The PDK used here is ASAP7 with modified .lib files: the timing, capacitance and power values were changed, while the .lef, .gds and wire RC files are unchanged. All results below are for the modified .lib, and differ from what the original PDK gives.

==> config.mk <==
export PLATFORM = asap7
export DESIGN_NAME = flit_sink
export DESIGN_NICKNAME = d
export VERILOG_FILES = /design/src/rtl/flit_sink_pkg.sv /design/src/rtl/popcount.sv /design/src/rtl/flit_sink.sv
export SDC_FILE = /design/constraint.sdc
export NUM_CORES = 1
export LEC_CHECK = 0
export BC_NLDM_LIB_FILES = /design/modified/asap7sc7p5t_AO_RVT_FF_nldm_211120.lib /design/modified/asap7sc7p5t_INVBUF_RVT_FF_nldm_220122.lib /design/modified/asap7sc7p5t_OA_RVT_FF_nldm_211120.lib /design/modified/asap7sc7p5t_SIMPLE_RVT_FF_nldm_211120.lib /design/modified/asap7sc7p5t_SEQ_RVT_FF_nldm_220123.lib
export BUFFER_PORTS_ARGS = -buffer_cell BUFx3_ASAP7_75t_R
export CORE_ASPECT_RATIO = 0.5
export CORE_UTILIZATION = 45
export CORNER = BC
export DETAILED_ROUTE_END_ITERATION = 12
export HOLD_SLACK_MARGIN = 10.0
export PLACE_DENSITY = 0.67
export SYNTH_ARGS = -nofsm -noshare
export SYNTH_HDL_FRONTEND = slang
export SYNTH_SLANG_ARGS = --single-unit
==> constraint.sdc <==
# times in ps, capacitances in fF
create_clock -name clk -period 2490 [get_ports clk]
set_input_delay 622.5 -clock clk [delete_from_list [all_inputs] [get_ports clk]]
set_output_delay 622.5 -clock clk [all_outputs]
set_load 5 [all_outputs]
==> src/rtl/flit_sink_pkg.sv <==
// Shared flit-type encodings, FSM states and flit width derivation for the
// flit sink and the mux benches.
package flit_sink_pkg;

    function automatic int unsigned flit_width(input int unsigned type_w,
                                               input int unsigned payload_w);
        return type_w + payload_w;
    endfunction

    localparam int unsigned TYPE_W    = 2;
    localparam int unsigned PAYLOAD_W = 64;
    localparam int unsigned FLIT_W    = flit_width(TYPE_W, PAYLOAD_W);

    typedef enum logic [1:0] {
        TypeNone = 2'b00,
        TypeHead = 2'b01,
        TypeTail = 2'b10,
        TypeData = 2'b11
    } flit_type_e;

    typedef enum logic {
        StIdle = 1'b0,
        StBody = 1'b1
    } state_e;

endpackage

==> src/rtl/popcount.sv <==
// Combinational population count of a Width-bit vector.
module popcount #(
    parameter int unsigned  Width = 66,
    localparam int unsigned CntW  = $clog2(Width + 1)
) (
    input  logic [Width-1:0] data_i,
    output logic [CntW-1:0]  count_o
);

    always_comb begin
        count_o = '0;
        for (int i = 0; i < Width; i++) begin
            count_o = count_o + CntW'(data_i[i]);
        end
    end

endmodule

==> src/rtl/flit_sink.sv <==
// Always-ready flit receiver: checks HEAD/DATA/TAIL framing, reports packet
// length and sticky protocol errors, and accumulates bus toggle activity.
module flit_sink #(
    parameter int unsigned  TYPE_W    = 2,
    parameter int unsigned  PAYLOAD_W = 64,
    parameter int unsigned  VCH_W     = 1,
    parameter int unsigned  LEN_W     = 8,
    parameter int unsigned  CNT_W     = 32,
    localparam int unsigned FLIT_W    = flit_sink_pkg::flit_width(TYPE_W, PAYLOAD_W)
) (
    input  logic              clk,
    input  logic              rst_,
    input  logic [FLIT_W-1:0] idata,
    input  logic              ivalid,
    input  logic [VCH_W-1:0]  ivch,
    input  logic              en,
    input  logic              clear,
    output logic              pkt_done,
    output logic [LEN_W-1:0]  pkt_len,
    output logic [VCH_W-1:0]  pkt_vch,
    output logic [CNT_W-1:0]  flit_cnt,
    output logic [CNT_W-1:0]  toggle_cnt,
    output logic              err_orphan,
    output logic              err_trunc,
    output logic              err_vch,
    output logic              err_type
);
    import flit_sink_pkg::*;

    localparam int unsigned PC_W = $clog2(FLIT_W + 1);

    logic [TYPE_W-1:0] ftype;
    state_e            state_q, state_d;
    logic [LEN_W-1:0]  len_q, len_d, len_inc;
    logic [VCH_W-1:0]  vch_q, vch_d;
    logic              done_q, done_d;
    logic [LEN_W-1:0]  pkt_len_q, pkt_len_d;
    logic [VCH_W-1:0]  pkt_vch_q, pkt_vch_d;
    logic [FLIT_W-1:0] prev_q;
    logic [PC_W-1:0]   toggles;
    logic [CNT_W-1:0]  flit_q, flit_d, tog_q, tog_d;
    logic [CNT_W:0]    tog_sum;
    logic              orphan_ev, trunc_ev, vch_ev, type_ev;
    // {orphan, trunc, vch, type}
    logic [3:0]        err_q, err_d;

    assign ftype   = idata[FLIT_W-1 -: TYPE_W];
    assign len_inc = (len_q == {LEN_W{1'b1}}) ? len_q : len_q + LEN_W'(1);

    popcount #(
        .Width(FLIT_W)
    ) u_popcount (
        .data_i (idata ^ prev_q),
        .count_o(toggles)
    );

    always_comb begin
        state_d   = state_q;
        len_d     = len_q;
        vch_d     = vch_q;
        done_d    = 1'b0;
        pkt_len_d = pkt_len_q;
        pkt_vch_d = pkt_vch_q;
        orphan_ev = 1'b0;
        trunc_ev  = 1'b0;
        type_ev   = 1'b0;
        vch_ev    = ivalid && (state_q == StBody) && (ivch != vch_q);
        if (ivalid) begin
            case (ftype)
                TYPE_W'(TypeHead): begin
                    trunc_ev = (state_q == StBody);
                    state_d  = StBody;
                    len_d    = LEN_W'(1);
                    vch_d    = ivch;
                end
                TYPE_W'(TypeData): begin
                    if (state_q == StBody) len_d = len_inc;
                    else                   orphan_ev = 1'b1;
                end
                TYPE_W'(TypeTail): begin
                    if (state_q == StBody) begin
                        state_d   = StIdle;
                        done_d    = 1'b1;
                        pkt_len_d = len_inc;
                        pkt_vch_d = vch_q;
                    end else begin
                        orphan_ev = 1'b1;
                    end
                end
                default: type_ev = 1'b1;
            endcase
        end
    end

    // One extra carry bit detects overflow of the toggle accumulator.
    assign tog_sum = {1'b0, tog_q} + (CNT_W + 1)'(toggles);

    always_comb begin
        flit_d = flit_q;
        tog_d  = tog_q;
        err_d  = err_q | {orphan_ev, trunc_ev, vch_ev, type_ev};
        if (clear) begin
            flit_d = '0;
            tog_d  = '0;
            err_d  = '0;
        end else if (en) begin
            if (ivalid && (flit_q != {CNT_W{1'b1}})) flit_d = flit_q + CNT_W'(1);
            tog_d = tog_sum[CNT_W] ? {CNT_W{1'b1}} : tog_sum[CNT_W-1:0];
        end
    end

    always_ff @(posedge clk or negedge rst_) begin
        if (!rst_) begin
            state_q   <= StIdle;
            len_q     <= '0;
            vch_q     <= '0;
            done_q    <= 1'b0;
            pkt_len_q <= '0;
            pkt_vch_q <= '0;
            prev_q    <= '0;
            flit_q    <= '0;
            tog_q     <= '0;
            err_q     <= '0;
        end else begin
            state_q   <= state_d;
            len_q     <= len_d;
            vch_q     <= vch_d;
            done_q    <= done_d;
            pkt_len_q <= pkt_len_d;
            pkt_vch_q <= pkt_vch_d;
            prev_q    <= idata;
            flit_q    <= flit_d;
            tog_q     <= tog_d;
            err_q     <= err_d;
        end
    end

    assign pkt_done   = done_q;
    assign pkt_len    = pkt_len_q;
    assign pkt_vch    = pkt_vch_q;
    assign flit_cnt   = flit_q;
    assign toggle_cnt = tog_q;
    assign err_orphan = err_q[3];
    assign err_trunc  = err_q[2];
    assign err_vch    = err_q[1];
    assign err_type   = err_q[0];

endmodule

==> asap7_excerpts/config.mk <==
# Some lines of asap7/config.mk
# A value set with ?= is a default, which the design's own settings replace.
export DONT_USE_CELLS          = *x1p*_ASAP7* *xp*_ASAP7*
export DONT_USE_CELLS          += SDF* ICG*
export IO_PLACER_H             ?= M4
export IO_PLACER_V             ?= M5
export PLACE_DENSITY ?= 0.60
export MIN_ROUTING_LAYER       ?= M2
export MIN_CLK_ROUTING_LAYER   ?= M4
export MAX_ROUTING_LAYER       ?= M7
==> asap7_excerpts/tech.lef <==
# Some lines of asap7/lef/asap7_tech_1x_201209.lef
LAYER M1
  TYPE ROUTING ;
  DIRECTION VERTICAL ;
  PITCH 0.036 ;
  WIDTH 0.018 ;
END M1
LAYER M2
  TYPE ROUTING ;
  DIRECTION HORIZONTAL ;
  WIDTH 0.018 ;
  PITCH 0.045 0.036 ;
END M2
LAYER M3
  TYPE ROUTING ;
  DIRECTION VERTICAL ;
  PITCH 0.036 ;
  WIDTH 0.018 ;
END M3
LAYER M4
  TYPE ROUTING ;
  DIRECTION HORIZONTAL ;
  PITCH 0.048 ;
  WIDTH 0.024 ;
END M4
LAYER M5
  TYPE ROUTING ;
  DIRECTION VERTICAL ;
  PITCH 0.048 ;
  WIDTH 0.024 ;
END M5
LAYER M6
  TYPE ROUTING ;
  DIRECTION HORIZONTAL ;
  PITCH 0.064 ;
  WIDTH 0.032 ;
END M6
LAYER M7
  TYPE ROUTING ;
  DIRECTION VERTICAL ;
  PITCH 0.064 ;
  WIDTH 0.032 ;
  TYPE ROUTING ;
  DIRECTION VERTICAL ;
END M7
# Some lines of asap7/lef/asap7sc7p5t_28_R_1x_220121a.lef
SITE asap7sc7p5t
  CLASS CORE ;
  SIZE 0.054 BY 0.270 ;
END asap7sc7p5t
==> asap7_excerpts/setRC.tcl <==
# Some lines of asap7/setRC.tcl
# kohm/um and fF/um, for estimates until the routed wires are extracted.
set_layer_rc -layer M2 -resistance 4.62311E-02 -capacitance 1.84542E-01
set_layer_rc -layer M3 -resistance 3.63251E-02 -capacitance 1.53955E-01
set_layer_rc -layer M4 -resistance 2.03083E-02 -capacitance 1.89434E-01
set_layer_rc -layer M5 -resistance 1.93005E-02 -capacitance 1.71593E-01
set_layer_rc -layer M6 -resistance 1.18619E-02 -capacitance 1.76146E-01
set_layer_rc -layer M7 -resistance 1.25311E-02 -capacitance 1.47030E-01
set_wire_rc -signal -resistance 3.23151E-02 -capacitance 1.73323E-01
set_wire_rc -clock -resistance 5.13971E-02 -capacitance 1.44549E-01
==> asap7_excerpts/modified/cells.lib <==
/* modified .lib (not the original values) */
/* An excerpt, not the whole library; the values are the modified ones that the flow read. It holds,
   for a selection of cell families, the type with the most total area after synthesis. Some cells
   of the worst setup path after layout are included. Some of that path's arcs have their delay
   table, with only the index points near the path's slews and loads. Where several tables fit an
   arc's edges, the slowest sets its delay; tables that set no delay on this path are left out.
   Further tables are examples, with their first few index points only. All files have the units and
   conditions of the first. Other cells, attributes and tables are omitted. */
/* /design/modified/asap7sc7p5t_AO_RVT_FF_nldm_211120.lib (modified) */
library (asap7sc7p5t_AO_RVT_FF_nldm_211120) {
  delay_model : table_lookup;
  capacitive_load_unit (1,ff);
  leakage_power_unit : "1pW";
  time_unit : "1ps";
  voltage_unit : "1V";
  nom_voltage : 0.77;
  lu_table_template (delay_template_7x7_x1) {
    variable_1 : input_net_transition;
    variable_2 : total_output_net_capacitance;
  }
  cell (AOI211x1_ASAP7_75t_R) {
    area : 0.17496;
    leakage_power () {
      value : 121.048;
    }
    pin (Y) {
      direction : output;
      function : "(!A1 * !B * !C) + (!A2 * !B * !C)";
      timing () {
        related_pin : "A1";
        timing_sense : negative_unate;
        timing_type : combinational;
        cell_rise (delay_template_7x7_x1) {
          index_1 ("5, 10");
          index_2 ("0.72, 1.44");
          values ( \
            "9.14532, 11.763", \
            "10.1435, 12.7732" \
          );
        }
      }
    }
    pin (A1) {
      direction : input;
      capacitance : 0.970716;
    }
    pin (A2) {
      direction : input;
      capacitance : 1.05682;
    }
    pin (B) {
      direction : input;
      capacitance : 1.03358;
    }
    pin (C) {
      direction : input;
      capacitance : 1.12326;
    }
  }
}
/* /design/modified/asap7sc7p5t_INVBUF_RVT_FF_nldm_220122.lib (modified) */
library (asap7sc7p5t_INVBUF_RVT_FF_nldm_211120) {
  lu_table_template (delay_template_7x7_x1) {
    variable_1 : input_net_transition;
    variable_2 : total_output_net_capacitance;
  }
  cell (BUFx2_ASAP7_75t_R) {
    area : 0.0729;
    leakage_power () {
      value : 114.812;
    }
    pin (Y) {
      direction : output;
      function : "A";
    }
    pin (A) {
      direction : input;
      capacitance : 0.744384;
    }
  }
  cell (BUFx3_ASAP7_75t_R) {
    area : 0.08748;
    pin (Y) {
      direction : output;
      function : "A";
      timing () {
        related_pin : "A";
        timing_sense : positive_unate;
        timing_type : combinational;
        cell_fall (delay_template_7x7_x1) {
          index_1 ("5, 10");
          index_2 ("1.44, 2.88");
          values ( \
            "13.6363, 15.44", \
            "15.4439, 17.2489" \
          );
        }
      }
    }
    pin (A) {
      direction : input;
      capacitance : 0.894632;
    }
  }
  cell (INVx1_ASAP7_75t_R) {
    area : 0.04374;
    leakage_power () {
      value : 75.0173;
    }
    pin (Y) {
      direction : output;
      function : "!A";
      timing () {
        related_pin : "A";
        timing_sense : negative_unate;
        timing_type : combinational;
        cell_rise (delay_template_7x7_x1) {
          index_1 ("10, 20, 40, 80");
          index_2 ("2.88, 5.76, 11.52");
          values ( \
            "18.3788, 29.4742, 51.4935", \
            "23.4685, 34.5697, 56.5191", \
            "31.3034, 44.6886, 66.9858", \
            "42.1371, 60.1568, 87.1525" \
          );
        }
      }
    }
    pin (A) {
      direction : input;
      capacitance : 0.772599;
    }
  }
}
/* /design/modified/asap7sc7p5t_OA_RVT_FF_nldm_211120.lib (modified) */
library (asap7sc7p5t_OA_RVT_FF_nldm_211120) {
  lu_table_template (delay_template_7x7_x1) {
    variable_1 : input_net_transition;
    variable_2 : total_output_net_capacitance;
  }
  cell (OA211x2_ASAP7_75t_R) {
    area : 0.11664;
    leakage_power () {
      value : 255.997;
    }
    pin (Y) {
      direction : output;
      function : "(A1 * B * C) + (A2 * B * C)";
      timing () {
        related_pin : "B";
        timing_sense : positive_unate;
        timing_type : combinational;
        when : "(A1 * A2 * C)";
        cell_fall (delay_template_7x7_x1) {
          index_1 ("10, 20");
          index_2 ("1.44, 2.88, 5.76");
          values ( \
            "39.9171, 44.1442, 50.8821", \
            "44.5148, 48.748, 55.4885" \
          );
        }
      }
    }
    pin (A1) {
      direction : input;
      capacitance : 0.524931;
    }
    pin (A2) {
      direction : input;
      capacitance : 0.553306;
    }
    pin (B) {
      direction : input;
      capacitance : 0.423906;
    }
    pin (C) {
      direction : input;
      capacitance : 0.433843;
    }
  }
}
/* /design/modified/asap7sc7p5t_SIMPLE_RVT_FF_nldm_211120.lib (modified) */
library (asap7sc7p5t_SIMPLE_RVT_FF_nldm_250407) {
  lu_table_template (delay_template_7x7) {
    variable_1 : input_net_transition;
    variable_2 : total_output_net_capacitance;
  }
  power_lut_template (power_template_7x7) {
    variable_1 : input_transition_time;
    variable_2 : total_output_net_capacitance;
  }
  cell (AND3x1_ASAP7_75t_R) {
    area : 0.08748;
    cell_leakage_power : 98.0131;
    leakage_power () {
      value : 98.0131;
    }
    pin (Y) {
      direction : output;
      function : "(A * B * C)";
      timing () {
        related_pin : "A";
        timing_sense : positive_unate;
        timing_type : combinational;
        cell_rise (delay_template_7x7) {
          index_1 ("5, 10, 20");
          index_2 ("0.72, 1.44");
          values ( \
            "15.0723, 17.522", \
            "16.2739, 18.7099", \
            "18.6558, 21.1046" \
          );
        }
      }
    }
    pin (A) {
      direction : input;
      capacitance : 0.855852;
    }
    pin (B) {
      direction : input;
      capacitance : 0.802306;
    }
    pin (C) {
      direction : input;
      capacitance : 0.845496;
    }
  }
  cell (FAx1_ASAP7_75t_R) {
    area : 0.20412;
    cell_leakage_power : 193.422;
    leakage_power () {
      value : 193.422;
    }
    pin (CON) {
      direction : output;
      function : "(!A * !B) + (!A * !CI) + (!B * !CI)";
      internal_power () {
        related_pin : "CI";
        rise_power (power_template_7x7) {
          index_1 ("5, 10, 20");
          index_2 ("0.72, 1.44, 2.88");
          values ( \
            "0.687831, 0.692568, 0.696058", \
            "0.677709, 0.685137, 0.691553", \
            "0.661782, 0.672616, 0.683127" \
          );
        }
      }
    }
    pin (SN) {
      direction : output;
      function : "(A * B * !CI) + (A * !B * CI) + (!A * B * CI) + (!A * !B * !CI)";
      timing () {
        related_pin : "B";
        timing_sense : non_unate;
        timing_type : combinational;
        cell_fall (delay_template_7x7) {
          index_1 ("20, 40, 80");
          index_2 ("0.72, 1.44, 2.88");
          values ( \
            "33.9278, 44.2692, 64.4158", \
            "40.158, 50.9621, 71.3898", \
            "49.2439, 61.7244, 84.3264" \
          );
        }
      }
    }
    pin (A) {
      direction : input;
      capacitance : 2.6767;
    }
    pin (B) {
      direction : input;
      capacitance : 2.93699;
    }
    pin (CI) {
      direction : input;
      capacitance : 2.16319;
    }
  }
  cell (NAND2x1_ASAP7_75t_R) {
    area : 0.08748;
    cell_leakage_power : 160.65;
    leakage_power () {
      value : 160.65;
    }
    pin (Y) {
      direction : output;
      function : "(!A) + (!B)";
      timing () {
        related_pin : "A";
        timing_sense : negative_unate;
        timing_type : combinational;
        cell_rise (delay_template_7x7) {
          index_1 ("5, 10, 20");
          index_2 ("0.72, 1.44");
          values ( \
            "7.59984, 9.56206", \
            "9.2061, 11.18", \
            "12.0484, 14.3971" \
          );
        }
      }
    }
    pin (A) {
      direction : input;
      capacitance : 1.39188;
    }
    pin (B) {
      direction : input;
      capacitance : 1.39391;
    }
  }
  cell (NOR2x1_ASAP7_75t_R) {
    area : 0.08748;
    cell_leakage_power : 64.6808;
    leakage_power () {
      value : 64.6808;
    }
    pin (Y) {
      direction : output;
      function : "(!A * !B)";
      timing () {
        related_pin : "A";
        timing_sense : negative_unate;
        timing_type : combinational;
        cell_rise (delay_template_7x7) {
          index_1 ("5, 10, 20");
          index_2 ("0.72, 1.44");
          values ( \
            "6.24663, 7.9858", \
            "7.36866, 9.16334", \
            "8.8142, 10.9539" \
          );
        }
      }
    }
    pin (A) {
      direction : input;
      capacitance : 1.14391;
    }
    pin (B) {
      direction : input;
      capacitance : 1.1594;
    }
  }
  cell (OR3x1_ASAP7_75t_R) {
    area : 0.08748;
    cell_leakage_power : 148.526;
    leakage_power () {
      value : 148.526;
    }
    pin (Y) {
      direction : output;
      function : "(A) + (B) + (C)";
      timing () {
        related_pin : "B";
        timing_sense : positive_unate;
        timing_type : combinational;
        cell_fall (delay_template_7x7) {
          index_1 ("10, 20");
          index_2 ("5.76, 11.52, 23.04");
          values ( \
            "51.3783, 71.7633, 111.583", \
            "54.6669, 75.0552, 114.869" \
          );
        }
      }
    }
    pin (A) {
      direction : input;
      capacitance : 0.817119;
    }
    pin (B) {
      direction : input;
      capacitance : 0.766484;
    }
    pin (C) {
      direction : input;
      capacitance : 0.807835;
    }
  }
  cell (TIEHIx1_ASAP7_75t_R) {
    area : 0.04374;
    cell_leakage_power : 2.06698;
    leakage_power () {
      value : 2.06698;
    }
    pin (H) {
      direction : output;
      function : "1";
    }
  }
  cell (XNOR2x2_ASAP7_75t_R) {
    area : 0.16038;
    cell_leakage_power : 405.98;
    leakage_power () {
      value : 405.98;
    }
    pin (Y) {
      direction : output;
      function : "(A * B) + (!A * !B)";
      internal_power () {
        related_pin : "B";
        rise_power (power_template_7x7) {
          index_1 ("5, 10");
          index_2 ("1.44, 2.88, 5.76");
          values ( \
            "2.15252, 2.18649, 2.21532", \
            "2.13195, 2.16389, 2.19448" \
          );
        }
      }
    }
    pin (A) {
      direction : input;
      capacitance : 1.02813;
    }
    pin (B) {
      direction : input;
      capacitance : 0.963623;
    }
  }
  cell (XOR2x2_ASAP7_75t_R) {
    area : 0.16038;
    pin (Y) {
      direction : output;
      function : "(A * !B) + (!A * B)";
      timing () {
        related_pin : "A";
        timing_sense : non_unate;
        timing_type : combinational;
        cell_rise (delay_template_7x7) {
          index_1 ("5, 10, 20");
          index_2 ("1.44, 2.88, 5.76, 11.52");
          values ( \
            "21.5932, 24.0099, 28.1238, 35.5292", \
            "22.9649, 25.3854, 29.4984, 36.9043", \
            "25.3503, 27.7729, 31.8885, 39.2963" \
          );
        }
      }
    }
    pin (A) {
      direction : input;
      capacitance : 0.946035;
    }
    pin (B) {
      direction : input;
      capacitance : 1.02765;
    }
  }
}
/* /design/modified/asap7sc7p5t_SEQ_RVT_FF_nldm_220123.lib (modified) */
library (asap7sc7p5t_SEQ_RVT_FF_nldm_220123) {
  lu_table_template (delay_template_7x7) {
    variable_1 : input_net_transition;
    variable_2 : total_output_net_capacitance;
  }
  power_lut_template (passive_power_template_7x1) {
    variable_1 : input_transition_time;
  }
  cell (DFFASRHQNx1_ASAP7_75t_R) {
    area : 0.37908;
    leakage_power () {
      value : 324.141;
    }
    pin (QN) {
      direction : output;
      function : "IQN";
      timing () {
        related_pin : "CLK";
        timing_sense : non_unate;
        timing_type : rising_edge;
        cell_rise (delay_template_7x7) {
          index_1 ("5, 10, 20");
          index_2 ("0.72, 1.44");
          values ( \
            "55.0464, 60.3089", \
            "57.3039, 62.5815", \
            "61.3385, 66.6167" \
          );
        }
      }
    }
    pin (CLK) {
      direction : input;
      capacitance : 0.583656;
      internal_power () {
        when : "(!D * !RESETN * !SETN * !QN)";
        rise_power (passive_power_template_7x1) {
          index_1 ("5, 10, 20");
          values ( \
            "0.36795, 0.362626, 0.357469" \
          );
        }
      }
    }
    pin (D) {
      direction : input;
      capacitance : 0.723178;
    }
    pin (RESETN) {
      direction : input;
      capacitance : 0.931374;
    }
    pin (SETN) {
      direction : input;
      capacitance : 1.35077;
    }
    ff (IQN,IQNN) {
      clear : "!SETN";
      clocked_on : "CLK";
      next_state : "!D";
      preset : "!RESETN";
    }
  }
}
The following results are with the modified .lib, not the original.
# ---- Use of the excerpt's cells after synthesis
# cell_type n area_um2
set synth_cells_by_type {}
lappend synth_cells_by_type {DFFASRHQNx1 154 58.378}
lappend synth_cells_by_type {XNOR2x2 88 14.113}
lappend synth_cells_by_type {FAx1 56 11.431}
lappend synth_cells_by_type {INVx1 182 7.961}
lappend synth_cells_by_type {OR3x1 50 4.374}
lappend synth_cells_by_type {AND3x1 33 2.887}
lappend synth_cells_by_type {AOI211x1 16 2.799}
lappend synth_cells_by_type {NAND2x1 27 2.362}
lappend synth_cells_by_type {NOR2x1 23 2.012}
lappend synth_cells_by_type {OA211x2 13 1.516}
lappend synth_cells_by_type {BUFx2 18 1.312}
lappend synth_cells_by_type {XOR2x2 8 1.283}
lappend synth_cells_by_type {BUFx3 3 0.262}
lappend synth_cells_by_type {TIEHIx1 1 0.044}
lappend synth_cells_by_type {{other types (25)} 203 23.386}
lappend synth_cells_by_type {total 875 134.121}

# ---- Cell delays on the worst setup path of the routed design
# Extracted parasitics: loads include the wires, and delays are computed at the effective capacitance, not at the whole load.
dict set report layout_launch {
  kind {input -> register}
  input_arrival_ps 622.5
}
# cell_type arc edge_in_out wire_delay_in_ps input_slew_ps fanout load_cap_fF arc_delay_ps t_out_ps
set layout_arcs {}
lappend layout_arcs {BUFx3 {A -> Y} {fall -> fall} 0.1 0.2 2 2.02 12.6 635.2}
lappend layout_arcs {XOR2x2 {A -> Y} {fall -> rise} 0.2 7.6 4 4.28 26.4 661.7}
lappend layout_arcs {XOR2x2 {A -> Y} {rise -> rise} 0.7 16.9 1 2.87 26.9 689.3}
lappend layout_arcs {FAx1 {A -> CON} {rise -> fall} 0.3 12.3 3 3.25 26.0 715.6}
lappend layout_arcs {FAx1 {CON -> SN} {fall -> rise} 0.0 44.1 1 0.90 20.5 736.0}
lappend layout_arcs {INVx1 {A -> Y} {rise -> fall} 0.1 31.0 1 3.20 25.6 761.7}
lappend layout_arcs {FAx1 {B -> CON} {fall -> rise} 0.3 33.4 3 4.61 49.1 811.0}
lappend layout_arcs {FAx1 {CON -> SN} {rise -> fall} 0.0 77.4 1 0.90 20.5 831.5}
lappend layout_arcs {INVx1 {A -> Y} {fall -> rise} 0.1 28.8 1 3.14 27.9 859.4}
lappend layout_arcs {FAx1 {B -> SN} {rise -> fall} 0.4 37.0 1 1.23 46.6 906.4}
lappend layout_arcs {INVx1 {A -> Y} {fall -> rise} 0.2 32.4 1 2.96 28.6 935.2}
lappend layout_arcs {FAx1 {B -> SN} {rise -> fall} 0.1 36.6 1 0.88 41.5 976.8}
lappend layout_arcs {{[... 13 more ...]} -- -- -- -- -- -- -- --}
lappend layout_arcs {FAx1 {CON -> SN} {rise -> fall} 0.0 56.6 1 0.94 18.6 1387.6}
lappend layout_arcs {INVx1 {A -> Y} {fall -> rise} 0.1 29.3 1 3.01 27.6 1415.3}
lappend layout_arcs {FAx1 {B -> CON} {rise -> fall} 0.2 35.9 2 4.70 42.1 1457.6}
lappend layout_arcs {FAx1 {B -> CON} {fall -> rise} 0.4 62.7 1 0.81 32.8 1490.7}
lappend layout_arcs {INVx1 {A -> Y} {rise -> fall} 0.0 40.8 2 2.83 27.0 1517.8}
lappend layout_arcs {MAJx2 {B -> Y} {fall -> fall} 0.2 34.1 1 1.49 32.1 1550.1}
lappend layout_arcs {MAJx2 {C -> Y} {fall -> fall} 0.1 11.7 3 2.46 25.7 1576.0}
lappend layout_arcs {OA211x2 {B -> Y} {fall -> fall} 0.1 14.5 1 0.85 40.2 1616.3}
lappend layout_arcs {OR3x1 {B -> Y} {fall -> fall} 0.1 16.3 12 11.92 73.7 1690.1}
lappend layout_arcs {OR3x1 {A -> Y} {fall -> fall} 2.0 98.9 4 3.93 67.6 1759.6}
lappend layout_arcs {OR4x1 {C -> Y} {fall -> fall} 0.4 40.4 1 0.53 44.5 1804.6}
lappend layout_arcs {OA211x2 {B -> Y} {fall -> fall} 0.0 15.0 1 0.76 40.2 1844.8}
dict set report layout_path_end {
  arrival_time_ps 1844.9
  t_required_ps 2545.4
  path_slack_ps 700.5
}

The following results are with the modified .lib, not the original.
==> results_dict.tcl <==
set metrics [dict create \
    worst_slack_ps 701 \
    synth.avg_cell_area_sq_um 0.153 \
    mappedNetlistArea_sq_um 134 \
    cp_slowest_cell "OR3x1" \
    holdWs_ps 56.5 \
    antenna_left 0 \
    hold_viol 0 \
    yosys_register_bits 154 \
    clock_path_buffers 2 \
    final_max_slew_viol_count 0 \
    cts_tree "built" \
    fmax_mhz 559 \
    setup_viol 0 \
    design.core.area_sq_um 289 \
    drv_cap 0 \
    ios 150 \
    start_util_pct 46.4 \
    arrival_ps 1845 \
    die-area_sq_um 375 \
    period_minus_slack_ps 1789 \
    hold_buffers 0 \
    crit_buf_inv 12 \
    min_path_type "reg -> reg" \
    dpl.hpwl_mm 1.89 \
    synthCells 875 \
    synth_ff_type "DFFASRHQNx1" \
    ys_seq_area_share_pct 43.5 \
    fin_worst_skew_ps 8.09 \
    status "finished clean" \
    relSlewSlack_pct 31.7 \
    fin_tns_setup_ps 0 \
    drt-vias-per-instance 6.81 \
    routabilityCongestion 0.579 \
    cts_made_buffers 17 \
    pre_cts_ws_ps 636 \
    grtUsageTotal_pct 8.62 \
    totalWireLength_mm 2.51 \
    grt_pass1_wl_mm 4.17 \
    nNetsFinal 1304 \
    setup.worst_path.start_class "primary input" \
    post-route-period-util_pct 71.9 \
    synth.distinct_cells 39 \
    yosysWarnings 1 \
    dr_wl_m4_um 201 \
    die_h_um 14.2 \
    clock_latency_ps 78 \
    m3_length_mm 1.24 \
    drive_gt1_share_pct 32.0 \
    clk_pin_slew_worst_paths_ps 12 \
    wl_per_cell_um 1.96 \
    port_buffers 149 \
    required_ps 2545 \
    rsz0062_at_grt "false" \
    crit_family "adder cells" \
    path_max_fanout 12 \
    ctsResizeCount 0 \
    placed_area_sq_um 155 \
    root_buffer "BUFx8" \
    antenna_cells 0 \
    worstMarginPinSlew_ps 219 \
    crit_top_cell "FAx1" \
    grt_overflow 0 \
    drt_iter0_markers 288 \
    clock_sinks 154 \
    critPathMaxStageDelay_ps 74 \
    grt_max_degree 83 \
    num_rows 44 \
    path_class "in -> reg" \
    die_x_um 26.4 \
    grt_pass1_vias 8599 \
    postLayoutCellArea_sq_um 163 \
    postCtsSetupRepairBufs 0 \
    htreeDepth 4 \
    wl_m2_um 952 \
    vias 8698 \
    drc_errors 0 \
    area_growth_pct 21.2 \
    firstDrtPassIters 3 \
    endpoint_kind "flop" \
    synthArstFlopShare_pct 100 \
]
## final timing paths
path / start / to / slack, ps / cells after the start
setup / recovery: idata[1] / toggle_cnt[29] / 701 / 33
hold / removal: pkt_len[0] / pkt_len[0] / 57 / 1
setup reg to reg: prev_q[1] / toggle_cnt[29] / 1196 / 32
hold reg to reg: pkt_len[0] / pkt_len[0] / 57 / 1
max in group asynchronous: rst_ / flit_cnt[12] / 1763 / 2
min in group asynchronous: rst_ / prev_q[22] / 561 / 1
## registers in the layout, indices dropped and copies added (netlist names)
signal / flops
pkt_len: 8
pkt_vch: 1
state_q: 1
toggle_cnt: 32
len_q: 8
pkt_done: 1
err_q: 4
vch_q: 1
flit_cnt: 32
prev_q: 66
## routing by layer
layer,GRT usage (%),up-vias
M6,0,0
M7,0,-
M3,17.1,464
M2,19.6,4958
M4,2.62,129
M5,2.91,2
M1,-,3145
## area by class of cell
cell class	count	area (sq um)
Fill cell	1456	127
Multi-Input combinational cell	516	66.0
Sequential cell	154	58.4
Timing Repair Buffer	151	13.3
Inverter	182	7.98
Clock buffer	25	7.09
Tie cell	154	6.74
Tap cell	88	2.57
Clock inverter	7	0.554
## cells in the final DEF (no fill, tap or decap), types with 4 or more instances in the layout
master / netlist / routed
INVx1: 182 / 181
DFFASRHQNx1: 154 / 154
TIEHIx1: 1 / 154
BUFx3: 3 / 149
XNOR2x2: 88 / 88
FAx1: 56 / 56
OR3x1: 50 / 50
AND3x1: 33 / 33
AO21x1: 29 / 29
OR2x2: 29 / 29
NAND2x1: 27 / 27
NOR2x1: 23 / 23
OR4x1: 20 / 20
AND2x2: 19 / 19
AOI21x1: 17 / 17
AOI211x1: 16 / 16
BUFx16f: 0 / 16
OA21x2: 13 / 13
OA211x2: 13 / 13
MAJx2: 12 / 12
OAI21x1: 9 / 9
XOR2x2: 8 / 8
NOR3x1: 7 / 7
AND4x1: 7 / 7
OR5x1: 6 / 6
AOI221x1: 6 / 6
INVx3: 0 / 6
AO211x2: 4 / 4
OA31x2: 4 / 4
AOI22x1: 4 / 4
OAI22x1: 4 / 4
BUFx8: 0 / 4
## cells in the mapped netlist, drive strengths merged (7+ instances only)
library cell	count	share of area (%)
AND2	19	1.2
AND3	33	2.2
AND4	7	0.53
AO21	29	1.9
AOI21	17	1.5
AOI211	16	2.1
BUF	22	1.3
DFFASRHQN	154	44
FA	56	8.5
INV	182	5.9
MAJ	12	1.2
NAND2	27	1.8
NOR2	23	1.5
NOR3	7	0.84
OA21	13	0.99
OA211	13	1.1
OAI21	9	0.78
OR2	29	1.9
OR3	51	3.3
OR4	21	1.6
XNOR2	89	11
XOR2	8	0.96
## through the flow
step | utilization (%) | cells
finish | 56.2 | 1277
global route | 56.2 | 1277
CTS | 56.2 | 1277
detailed placement | 53.6 | 1245
global placement | 53.6 | 1245
floorplan | - | 1028
## cells by family after synthesis
group,count (synthesis),share of synthesized area (%)
adder cells (fa/ha/maj),68,9.70
XOR/XNOR,97,11.6
other,1,0.0326
AND/OR/NAND/NOR,224,15.5
buffers and inverters,204,7.22
flip-flops,154,43.5
AO/OA/AOI/OAI,127,12.4
Power is not shown: default switching activity piles up to over one toggle a cycle in this logic, so the estimate is an artifact.
